<file path="src/rtl/fetch_pkg.sv">
// Shared definitions for the instruction fetch stage: default reset PC, NOP
// encoding and the queue entry layout (instruction word above its PC).
package fetch_pkg;

  localparam int unsigned PC_W   = 32;
  localparam int unsigned INST_W = 32;

  localparam logic [INST_W-1:0] DEFAULT_NOP_INST = 32'h3400_0000;
  localparam logic [PC_W-1:0]   DEFAULT_RESET_PC = '0;

  typedef struct packed {
    logic [INST_W-1:0] inst;
    logic [PC_W-1:0]   pc;
  } fetch_entry_t;

endpackage

</file>
<file path="src/rtl/fetch_fifo.sv">
// Synchronous DEPTH-entry FIFO with flush and occupancy count; only the
// pointers and count are reset, the storage array is not.
module fetch_fifo #(
  parameter int DEPTH = 4,
  parameter int WIDTH = 64
) (
  input  logic                   clk,
  input  logic                   rst_n,
  input  logic                   flush_i,
  input  logic                   push_i,
  input  logic                   pop_i,
  input  logic [WIDTH-1:0]       wdata_i,
  output logic [WIDTH-1:0]       head_o,
  output logic [$clog2(DEPTH):0] count_o
);

  localparam int AW = $clog2(DEPTH);

  logic [WIDTH-1:0] mem [DEPTH];
  logic [AW-1:0]    rd_q, rd_d, wr_q, wr_d;
  logic [AW:0]      cnt_q, cnt_d;

  always_comb begin
    rd_d  = rd_q;
    wr_d  = wr_q;
    cnt_d = cnt_q;
    if (flush_i) begin
      rd_d  = '0;
      wr_d  = '0;
      cnt_d = '0;
    end else begin
      if (push_i) wr_d = wr_q + 1'b1;
      if (pop_i)  rd_d = rd_q + 1'b1;
      case ({push_i, pop_i})
        2'b10:   cnt_d = cnt_q + 1'b1;
        2'b01:   cnt_d = cnt_q - 1'b1;
        default: cnt_d = cnt_q;
      endcase
    end
  end

  always_ff @(posedge clk or negedge rst_n) begin
    if (!rst_n) begin
      rd_q  <= '0;
      wr_q  <= '0;
      cnt_q <= '0;
    end else begin
      rd_q  <= rd_d;
      wr_q  <= wr_d;
      cnt_q <= cnt_d;
    end
  end

  always_ff @(posedge clk) begin
    if (push_i && !flush_i) mem[wr_q] <= wdata_i;
  end

  assign head_o  = mem[rd_q];
  assign count_o = cnt_q;

endmodule

</file>
<file path="src/rtl/fetch_queue.sv">
// Instruction fetch stage: PC sequencer issuing one ROM read per cycle under
// credit, with returned words queued for decode and redirect flushing.
module fetch_queue
  import fetch_pkg::*;
#(
  parameter int                     PC_WIDTH       = 32,
  parameter int                     INST_WIDTH     = 32,
  parameter int                     ROM_ADDR_WIDTH = 10,
  parameter int                     DEPTH          = 4,
  parameter logic [PC_WIDTH-1:0]    RESET_PC       = PC_WIDTH'(DEFAULT_RESET_PC),
  parameter logic [INST_WIDTH-1:0]  NOP_INST       = INST_WIDTH'(DEFAULT_NOP_INST)
) (
  input  logic                      clk,
  input  logic                      reset,
  input  logic                      redirect_in,
  input  logic [PC_WIDTH-1:0]       redirect_pc_in,
  input  logic                      stall_in,
  output logic [ROM_ADDR_WIDTH-1:0] imem_addr_out,
  output logic                      imem_req_out,
  input  logic [INST_WIDTH-1:0]     imem_data_in,
  output logic [INST_WIDTH-1:0]     instruction_out,
  output logic [PC_WIDTH-1:0]       pc_out,
  output logic [PC_WIDTH-1:0]       pc_seq_out,
  output logic                      valid_out,
  output logic [$clog2(DEPTH):0]    count_out
);

  localparam int CW = $clog2(DEPTH) + 1;

  logic [PC_WIDTH-1:0]            fetch_pc_q, fetch_pc_d;
  logic [PC_WIDTH-1:0]            inflight_pc_q, inflight_pc_d;
  logic                           inflight_q, inflight_d;
  logic [CW-1:0]                  count;
  logic [CW:0]                    used;
  logic                           issue, push, pop;
  logic [INST_WIDTH+PC_WIDTH-1:0] head;
  logic [INST_WIDTH-1:0]          head_inst;
  logic [PC_WIDTH-1:0]            head_pc;

  // An in-flight read already owns a queue slot, so the push it produces
  // can never find the queue full.
  assign used  = {1'b0, count} + {{(CW){1'b0}}, inflight_q};
  assign issue = reset && !redirect_in && (used < (CW+1)'(DEPTH));
  assign push  = inflight_q && !redirect_in;
  assign pop   = valid_out && !stall_in;

  always_comb begin
    fetch_pc_d    = fetch_pc_q;
    inflight_pc_d = inflight_pc_q;
    inflight_d    = issue;
    if (redirect_in) begin
      fetch_pc_d = redirect_pc_in & ~PC_WIDTH'(3);
    end else if (issue) begin
      fetch_pc_d    = fetch_pc_q + PC_WIDTH'(4);
      inflight_pc_d = fetch_pc_q;
    end
  end

  always_ff @(posedge clk or negedge reset) begin
    if (!reset) begin
      fetch_pc_q <= RESET_PC;
      inflight_q <= 1'b0;
    end else begin
      fetch_pc_q <= fetch_pc_d;
      inflight_q <= inflight_d;
    end
  end

  always_ff @(posedge clk) begin
    inflight_pc_q <= inflight_pc_d;
  end

  fetch_fifo #(
    .DEPTH (DEPTH),
    .WIDTH (INST_WIDTH + PC_WIDTH)
  ) u_fifo (
    .clk     (clk),
    .rst_n   (reset),
    .flush_i (redirect_in),
    .push_i  (push),
    .pop_i   (pop),
    .wdata_i ({imem_data_in, inflight_pc_q}),
    .head_o  (head),
    .count_o (count)
  );

  assign {head_inst, head_pc} = head;

  // The redirect cycle hides the head so decode never consumes a stale word.
  assign valid_out       = (count != '0) && !redirect_in;
  assign instruction_out = valid_out ? head_inst : NOP_INST;
  assign pc_out          = valid_out ? head_pc : '0;
  assign pc_seq_out      = pc_out + PC_WIDTH'(4);
  assign count_out       = count;
  assign imem_req_out    = issue;
  assign imem_addr_out   = fetch_pc_q[ROM_ADDR_WIDTH+1:2];

endmodule

</file>
<file path="config.mk">
export PLATFORM = asap7
export DESIGN_NAME = fetch_queue
export DESIGN_NICKNAME = d
export VERILOG_FILES = /design/src/rtl/fetch_pkg.sv /design/src/rtl/fetch_fifo.sv /design/src/rtl/fetch_queue.sv
export SDC_FILE = /design/constraint.sdc
export NUM_CORES = 1
export LEC_CHECK = 0
export ABC_AREA = 1
export BUFFER_PORTS_ARGS = -buffer_cell BUFx2_ASAP7_75t_R
export CAP_MARGIN = 20
export CORE_ASPECT_RATIO = 1.25
export CORE_MARGIN = 2
export CORE_UTILIZATION = 40
export CORNER = BC
export DETAILED_ROUTE_END_ITERATION = 10
export HOLD_SLACK_MARGIN = 6.0
export MAX_ROUTING_LAYER = M5
export PLACE_DENSITY_LB_ADDON = 0.15
export SYNTH_ARGS = -nofsm -noshare
export SYNTH_HDL_FRONTEND = slang
export SYNTH_SLANG_ARGS = --single-unit
</file>
<file path="constraint.sdc">
# times in ps, capacitances in fF
create_clock -name clk -period 570 [get_ports clk]
set_clock_uncertainty 10 [all_clocks]
set_input_delay 28.5 -clock clk [delete_from_list [all_inputs] [get_ports clk]]
set_output_delay 28.5 -clock clk [all_outputs]
set_load 1 [all_outputs]
</file>
==> results of run 1 <==
[where the power goes]
group | total [W] | internal, W | switching [W]
combinational | 0.00166 | 0.000817 | 0.000841
clock | 0.000588 | 0.000290 | 0.000298
sequential | 0.00154 | 0.00131 | 0.000233
[through the flow]
step	power [W]	util, %
detailed placement	0.00316	42.2
global placement	0.00316	42.2
floorplan	0.00292	-
global route	0.00393	46.4
finish	0.00379	46.4
CTS	0.00381	46.4
[registers in the layout, summed over array words and instances, names as in the netlist]
name	flops
inflight_q	1
u_fifo.count_o	3
u_fifo.rd_q	2
u_fifo.mem	248
inflight_pc_q	30
fetch_pc_q	30
u_fifo.wr_q	2
[layer usage]
layer | track usage [%] | share of wire (%) | vias up
M7 | - | 0 | -
M6 | - | 0 | 0
M5 | 1.53 | 2.6 | 0
M4 | 1.67 | 6.4 | 93
M3 | 17.3 | 50 | 650
M2 | 18.0 | 41 | 9638
M1 | - | - | 7071
[how the worst max path moves through the flow]
stage | from | to | depth (start not counted)
global placement | u_fifo.rd_q[0]$_DFFE_PN0P_ | pc_seq_out[25] | 11
CTS | u_fifo.rd_q[0]$_DFFE_PN0P_ | pc_seq_out[25] | 11
finish | u_fifo.rd_q[0]$_DFFE_PN0P_ | pc_seq_out[25] | 11
detailed placement | u_fifo.rd_q[0]$_DFFE_PN0P_ | pc_seq_out[25] | 11
floorplan | u_fifo.rd_q[0]$_DFFE_PN0P_ | pc_seq_out[20] | 12
global route | u_fifo.rd_q[0]$_DFFE_PN0P_ | pc_seq_out[25] | 11
[logic make-up after synthesis]
family	Yosys count	synth area share, %
flip-flops	316	38.5
AND/OR/NAND/NOR	685	25.3
other	2	0.0353
AO/OA/AOI/OAI	651	26.4
buffers and inverters	286	7.66
XOR/XNOR	31	2.02
[critical path, stage by stage (launching register included)]
cell,delay [ps]
DFFASRHQNx1,100
INVx11,59
NOR2x1,23
OAI21x1,16
AOI21x1,25
NAND2x1,24
NOR2x1,19
NAND2x2,15
NOR2x2,17
AND2x4,20
NOR2x2,6
BUFx2,14
[cell type report]
type                    instances  area share, %
tie cells                      42          0.647
repair buffers                455           11.9
flip-flops and latches        316           33.6
clock buffers                  23           2.05
multi-input cells            1367           47.1
well taps                     204           2.10
inverters                     148           2.35
clock inverters                 6          0.195
[Yosys cell counts, types with 19 or more instances]
cell,number
NOR2x1,325
AND2x2,46
NAND2x1,240
INVx1,144
OAI21x1,64
AO21x1,329
DFFHQNx1,278
BUFx2,107
DFFASRHQNx1,38
AO22x1,19
XOR2x2,26
OA21x2,101
AOI21x1,121
[repair_timing]
item,CTS,global route
gates resized for setup,0,0
hold endpoints to repair,201,0
setup endpoints to repair,0,0
hold buffers,267,0
==> metrics.cfg, run 1 <==
[run_status]
status=finished, final reports clean

[pwr]
leakage_nw=167
peakVddDrop_mv=4.45
power_density_nw_per_um2=13300

[die]
dieHeight_um=31.8
die_w_um=26.3
ios=179
core_area_um2=611
start_util_pct=40.6
rows=102
die_area_um2=836

[place]
pre_cts_ws_ps=164
place.gp.congestion=0.581
placedCellCount=2265
dp_hpwl_um=3680
numPortBuffers=172
dpl-instance-area_um2=258

[drt]
drc=0
vias=17500
wl_um=5650
viasPerCell=6.81
wire_per_inst_um=2.21
wl_m3_um=2830
drt_iter0_markers=225
wl_m4_um=364
wl_m2_um=2310
drt_pass1_iterations=4
postRouteAntennaNets=0

[clock_tree]
clk_latency_ps=66
cts_tree=built
ctsRootBufferMaster=BUFx8
postCtsSetupBuffers=0
path_clk_slew_ps=19
cts.sinks=316
cts_max_level=1
cts_buffers=17
clock_path_buffers=3

[layout]
nets=2415
regArea_um2=95.5
finish.instance_area_um2=284
layout_common_cells=BUFx2, AO21x1, NOR2x1
final_common_cell=BUFx2
multi_input_area_um2=134
stdcell_count=2561
final_layout_size_suffix_gt1_share_pct=30.3
syn_to_final_growth_pct=14.5
diodes=0
fillers=3172

[yosys]
syn_area_um2=248
synthDistinctLibCells=40
synthArstFlopShare_pct=12.0
yosys.area.top_type_share_pct=32.7
syn_inst=1971
synthFlopType=DFFHQNx1
synth_top_cell_by_area=DFFHQNx1
yosys_warnings=1
synth_area_leaders=DFFHQNx1, AO21x1, NOR2x1
syn_area_per_cell_um2=0.126
yosysSeqAreaShare_pct=38.5
ys_ff_latch=316

[timing]
max_clock_freq_mhz=1980
holdWs_ps=9.58
tightestPinTransition_ps=242
period_share_pct=88.4
tns_ps=0
final_hold_viol_count=0
max_slew_margin_pct=24.3
fin_ws_ps=66.1
rsz0062_at_grt=no
setup_viol=0
slew_viol_final=0
period_needed_ps=504

[global_routing]
grt_pass1_vias=16500
grt_use_total_pct=10.4
grt_max_degree=125
grt-ovfl-total=0
grt_pass1_wl_um=8750

[setup_path]
reg2regPathDepth=7
reg2reg_from=u_fifo.count_o[1]$_DFFE_PN0P_
critPathRequiredTime_ps=532
cp.arrival_ps=465
crit_type=reg2out
start_kind=register
r2r_end=fetch_pc_q[2]$_DFFE_PN0P_
end_kind=output port
critPathMaxFanout=124
ff2ff_setup_slack_ps=212

[worst_hold_path]
hold_path_end=fetch_pc_q[14]$_DFFE_PN0P_
hold_depth=6
hold_class=in2reg
hold_start=redirect_pc_in[14]

[job]
cap_violations=0

(Power assumes the default switching activity.)
==> run 2: changes to the inputs <==
==> constraint.sdc (replaced) <==
# times in ps, capacitances in fF
create_clock -name clk -period 570 [get_ports clk]
set_clock_uncertainty 10 [all_clocks]
set_input_delay 57 -clock clk [delete_from_list [all_inputs] [get_ports clk]]
set_output_delay 57 -clock clk [all_outputs]
set_load 1 [all_outputs]
==> run 2 against run 1 <==
Effect of this change:
- maximum frequency grew 8.0%
- first-iteration DRC count rose by 11%
- cell count is 6.6% lower
- sequential power is essentially flat
- sequential cell count stayed put
- sequential share of layout area up 1.5 points
- combinational power decreased by 3%
- wire length is 2.0% lower
- global-route usage is 0.20 points lower
- die area unchanged
- largest cell class unchanged
- largest power group unchanged
==> metrics.cfg, run 2 (synthesis gave the netlist of run 1 again) <==
[clock_tree]
clk_latency_ps=65
ctsRootBufferMaster=BUFx8
cts_max_level=1
cts_buffers=17
clock_path_buffers=3
cts.sinks=316
cts_resized=0
cts_tree=built
postCtsSetupBuffers=0
path_clk_slew_ps=20

[drt]
drt_pass1_iterations=4
vias=16600
wl_um=5540
wire_per_inst_um=2.31
viasPerCell=6.92
drt_iter0_markers=249
drc=0
postRouteAntennaNets=0

[setup_path]
end_kind=output port
critPathMaxFanout=52
crit_top_cell=NOR2x1
cp_num_cells=11
cp.arrival_ps=400
cp_num_buf_inv=2
start_kind=register
crit_type=reg2out
critical_path.max_stage_delay_ps=70
crit_family=simple AND/OR/NAND/NOR gates
critPathRequiredTime_ps=503
crit_chain=BUFx3, NOR2x1, OAI21x1, AOI21x1, NAND2x1, NOR2x1, NAND2x1, NOR2x1, AND2x2, NOR2x2, BUFx2
slowest_stage=DFFASRHQNx1
reg2regPathDepth=8

[run_status]
status=finished, final reports clean

[place]
dp_hpwl_um=3780
place.gp.congestion=0.571
numPortBuffers=172

[timing]
setup_viol=0
final_hold_viol_count=0
slew_viol_final=0
period_share_pct=81.9
holdWs_ps=7.78
rsz0062_at_grt=no
tightestPinTransition_ps=244
period_needed_ps=467
max_slew_margin_pct=23.7
tns_ps=0
max_clock_freq_mhz=2140

[layout]
diodes=0
regMostFlops=u_fifo.mem
nets=2248
layout_common_cells=AO21x1, NOR2x1, DFFHQNx1
final_common_cell=AO21x1
fin_util_pct=44.5
final_layout_size_suffix_gt1_share_pct=24.9
top_regs=u_fifo.mem: 248 flops, fetch_pc_q: 30 flops, inflight_pc_q: 30 flops
syn_to_final_growth_pct=9.65
largest_reg_flops=248

[pwr]
leakage_nw=158
power_density_nw_per_um2=13800
peakVddDrop_mv=3.65
fin_total_pwr_w=0.00374

[die]
start_util_pct=40.6
rows=102
die_w_um=26.3
dieHeight_um=31.8
die_area_um2=836
ios=179
core_area_um2=611

[job]
cap_violations=0

[global_routing]
grt-ovfl-total=0
grt_use_total_pct=10.2
grt_pass1_vias=15900
grt_pass1_wl_um=8550
grt_max_degree=125

[worst_hold_path]
hold_depth=3
hold_class=in2reg

[run 2: changes by cell type in the layout (fill, tap and decap cells not counted), moves of 2 or more]
cell    change
BUFx4f      +2
BUFx6f      -4
BUFx3      +10
BUFx12      +2
BUFx2     -176
[run 2: path summary, 6_finish.rpt]
path | endpoint | from | slack, ps
min in group asynchronous | fetch_pc_q[10]$_DFFE_PN0P_ | reset | 16
min | u_fifo.mem[3][35]$_DFFE_PP_ | imem_data_in[3] | 8
max reg2reg | u_fifo.count_o[2]$_DFFE_PN0P_ | u_fifo.count_o[0]$_DFFE_PN0P_ | 238
max | pc_seq_out[28] | u_fifo.rd_q[0]$_DFFE_PN0P_ | 103
min reg2reg | u_fifo.mem[2][3]$_DFFE_PP_ | u_fifo.mem[2][3]$_DFFE_PP_ | 34
max in group asynchronous | fetch_pc_q[16]$_DFFE_PN0P_ | reset | 500
[run 2: what timing repair did]
item	4_1_cts	5_1_grt
hold buffers	87	7
endpoints found under the hold margin	156	8
setup endpoints to repair	0	0
[run 2: worst register-to-register path, stage by stage (launching register included)]
cell,delay [ps]
DFFASRHQNx1,54
NAND2x1,15
OAI21x1,40
BUFx3,67
NOR2x1,53
NAND2x1,24
OAI21x1,21
NAND3x1,19
OA21x2,19
[run 2: per-stage QoR]
stage                     instances  setup WS, ps  cell area [µm²]
after floorplan                2011           274              250
after global placement         2271           166              258
after detailed placement       2271           164              258
after CTS                      2386          90.5              271
after global routing           2393          82.5              272
final                          2393           103              272
[run 2: area by class of cell]
class	instances	area (µm²)
Clock buffer	23	6.12
Fill cell	3126	339
Clock inverter	5	0.642
Sequential cell	316	95.5
Timing Repair Buffer	288	21.5
Multi-Input combinational cell	1367	134
Tap cell	204	5.95
Inverter	148	6.68
Tie cell	42	1.84
[run 2: layer usage]
| metal | vias up | wire length [µm] | track usage [%] |
|---|---|---|---|
| M5 | 0 | 141 | 1.42 |
| M2 | 9126 | 2280 | 17.9 |
| M6 | 0 | 0 | - |
| M4 | 97 | 355 | 1.64 |
| M7 | - | 0 | - |
| M1 | 6736 | - | - |
| M3 | 601 | 2760 | 16.9 |
[run 2: power by group]
part | total [W] | switching (W) | internal (W)
registers | 0.00154 | 0.000229 | 0.00131
clock network | 0.000601 | 0.000295 | 0.000305
logic | 0.00161 | 0.000833 | 0.000772
==> run 3: changes to the inputs <==
==> constraint.sdc (replaced) <==
# times in ps, capacitances in fF
create_clock -name clk -period 390 [get_ports clk]
set_clock_uncertainty 10 [all_clocks]
set_input_delay 39 -clock clk [delete_from_list [all_inputs] [get_ports clk]]
set_output_delay 39 -clock clk [all_outputs]
set_load 1 [all_outputs]
==> run 3 against run 2 <==
Effect of this change:
- non-clock buffer count up 201
- core utilization increased by 3.5 points
- total power up 55%
- die area unchanged
- critical path depth grew 3
- largest cell class unchanged
==> metrics.cfg, run 3 (synthesis gave the netlist of run 1 again) <==
[die]
ios=179
dieHeight_um=31.8
start_util_pct=40.6
core_area_um2=611
die_area_um2=836
die_w_um=26.3
rows=102

[setup_path]
end_kind=output port
critPathRequiredTime_ps=341
crit_type=reg2out
start_kind=register
cp.arrival_ps=331
critPathMaxFanout=6

[timing]
rsz0062_at_grt=yes
setup_viol=0
period_share_pct=97.4
final_hold_viol_count=0
max_clock_freq_mhz=2630
max_slew_margin_pct=46.9
period_needed_ps=380
tightestPinTransition_ps=170
slew_viol_final=0

[place]
numPortBuffers=172
dp_hpwl_um=3920
place.gp.congestion=0.577
dpl-instance-area_um2=261

[layout]
nets=2452
top_regs=u_fifo.mem: 248 flops, fetch_pc_q: 30 flops, inflight_pc_q: 30 flops
finish.instance_area_um2=294
final_common_cell=BUFx2
final_layout_size_suffix_gt1_share_pct=32.2
layout_common_cells=BUFx2, AO21x1, NOR2x1
regMostFlops=u_fifo.mem
largest_reg_flops=248
syn_to_final_growth_pct=18.4
diodes=0
fillers=3163

[clock_tree]
cts_tree=built
cts.sinks=316
cts_max_level=1
clk_latency_ps=67
cts_buffers=17
path_clk_slew_ps=15
clock_path_buffers=3
ctsRootBufferMaster=BUFx8

[global_routing]
grt_use_total_pct=10.6
grt_pass1_wl_um=8880
grt-ovfl-total=0
grt_pass1_vias=16600
grt_max_degree=77

[drt]
wire_per_inst_um=2.24
wl_um=5810
viasPerCell=6.77
vias=17600
postRouteAntennaNets=0
drt_iter0_markers=259
drc=0
drt_pass1_iterations=4

[pwr]
fin_total_pwr_w=0.00582
power_density_nw_per_um2=19800
peakVddDrop_mv=5.61
leakage_nw=180

[run_status]
status=finished, final reports clean

[job]
cap_violations=0

[worst_hold_path]
hold_class=in2async

==> run 3: cell types whose count changed in the layout (fill, tap and decap cells not counted), sizes merged <==
cell,change
BUF,+204
CKINVDC,+1
==> run 3: layout make-up <==
| type | count | area [µm²] | area share, % |
|---|---|---|---|
| Timing Repair Buffer | 489 | 40.9 | 13.9 |
| Tap cell | 204 | 5.95 | 2.03 |
| Sequential cell | 316 | 95.5 | 32.5 |
| Timing Repair inverter | 3 | 0.554 | 0.189 |
| Inverter | 148 | 6.95 | 2.37 |
| Multi-Input combinational cell | 1367 | 135 | 46.0 |
| Clock buffer | 26 | 6.62 | 2.25 |
| Tie cell | 42 | 1.84 | 0.626 |
| Clock inverter | 3 | 0.233 | 0.0795 |
==> run 3: through the flow <==
step	hold WS, ps	instances	util [%]	TNS [ps]	setup slack (ps)
3_5_place_dp	33.7	2288	42.6	0	32.9
4_1_cts	7.14	2544	46.9	0	1.91
3_3_place_gp	33.8	2288	42.6	0	33.4
2_1_floorplan	12.1	2011	-	0	120
6_report	8.95	2598	48.0	0	10.3
5_1_grt	7.71	2598	48.0	-11.9	-2.14
==> run 3: routing by layer <==
metal  share of wire [%]  track usage (%)  wire length, µm  vias to the layer above
M1                     -                -                -                     7147
M2                    40             18.5             2340                     9733
M3                    51             17.5             2950                      612
M4                   6.2             1.60              362                       99
M5                   2.7             1.59              157                        0
M6                     0                -                0                        0
M7                     0                -                0                        -
==> run 3: path summary, 6_finish.rpt <==
path	from	endpoint	slack [ps]	depth (start not counted)
max	u_fifo.rd_q[0]$_DFFE_PN0P_	pc_seq_out[23]	10	14
min	reset	u_fifo.count_o[2]$_DFFE_PN0P_	9	4
min reg2reg	u_fifo.mem[2][3]$_DFFE_PP_	u_fifo.mem[2][3]$_DFFE_PP_	34	2
min in group clk	redirect_pc_in[31]	fetch_pc_q[31]$_DFFE_PN0P_	11	6
max in group asynchronous	reset	fetch_pc_q[23]$_DFFE_PN0P_	333	4
max reg2reg	u_fifo.count_o[0]$_DFFE_PN0P_	u_fifo.count_o[2]$_DFFE_PN0P_	103	8
==> run 3: report_power, final <==
group          leakage, nW  internal (W)  switching, W  total [W]
combinational          130       0.00135       0.00132    0.00267
sequential            43.7       0.00191      0.000335    0.00225
clock                 6.62      0.000472      0.000430   0.000902
total                  180       0.00373       0.00209    0.00582
==> run 3: critical path, cell delays in order (launching register included) <==
cell	delay, ps
DFFASRHQNx1	46
BUFx6f	19
BUFx12f	17
CKINVDCx16	7
BUFx3	16
NAND2x1	6
NAND2x1	12
AOI21x1	21
NAND2x2	19
NOR2x2	18
NAND2x2	17
NOR2x2	16
AND2x4	20
NOR2x2	6
BUFx2	14
==> run 3: timing repair <==
| action | CTS | global route |
|---|---|---|
| endpoints found under the hold margin | 202 | 0 |
| setup endpoints to repair | 25 | 21 |
| resized for setup | 34 | 33 |
| setup buffers | 17 | 53 |
| hold buffers | 206 | 0 |
| pin swaps | 23 | 51 |
| cloned | 4 | 1 |
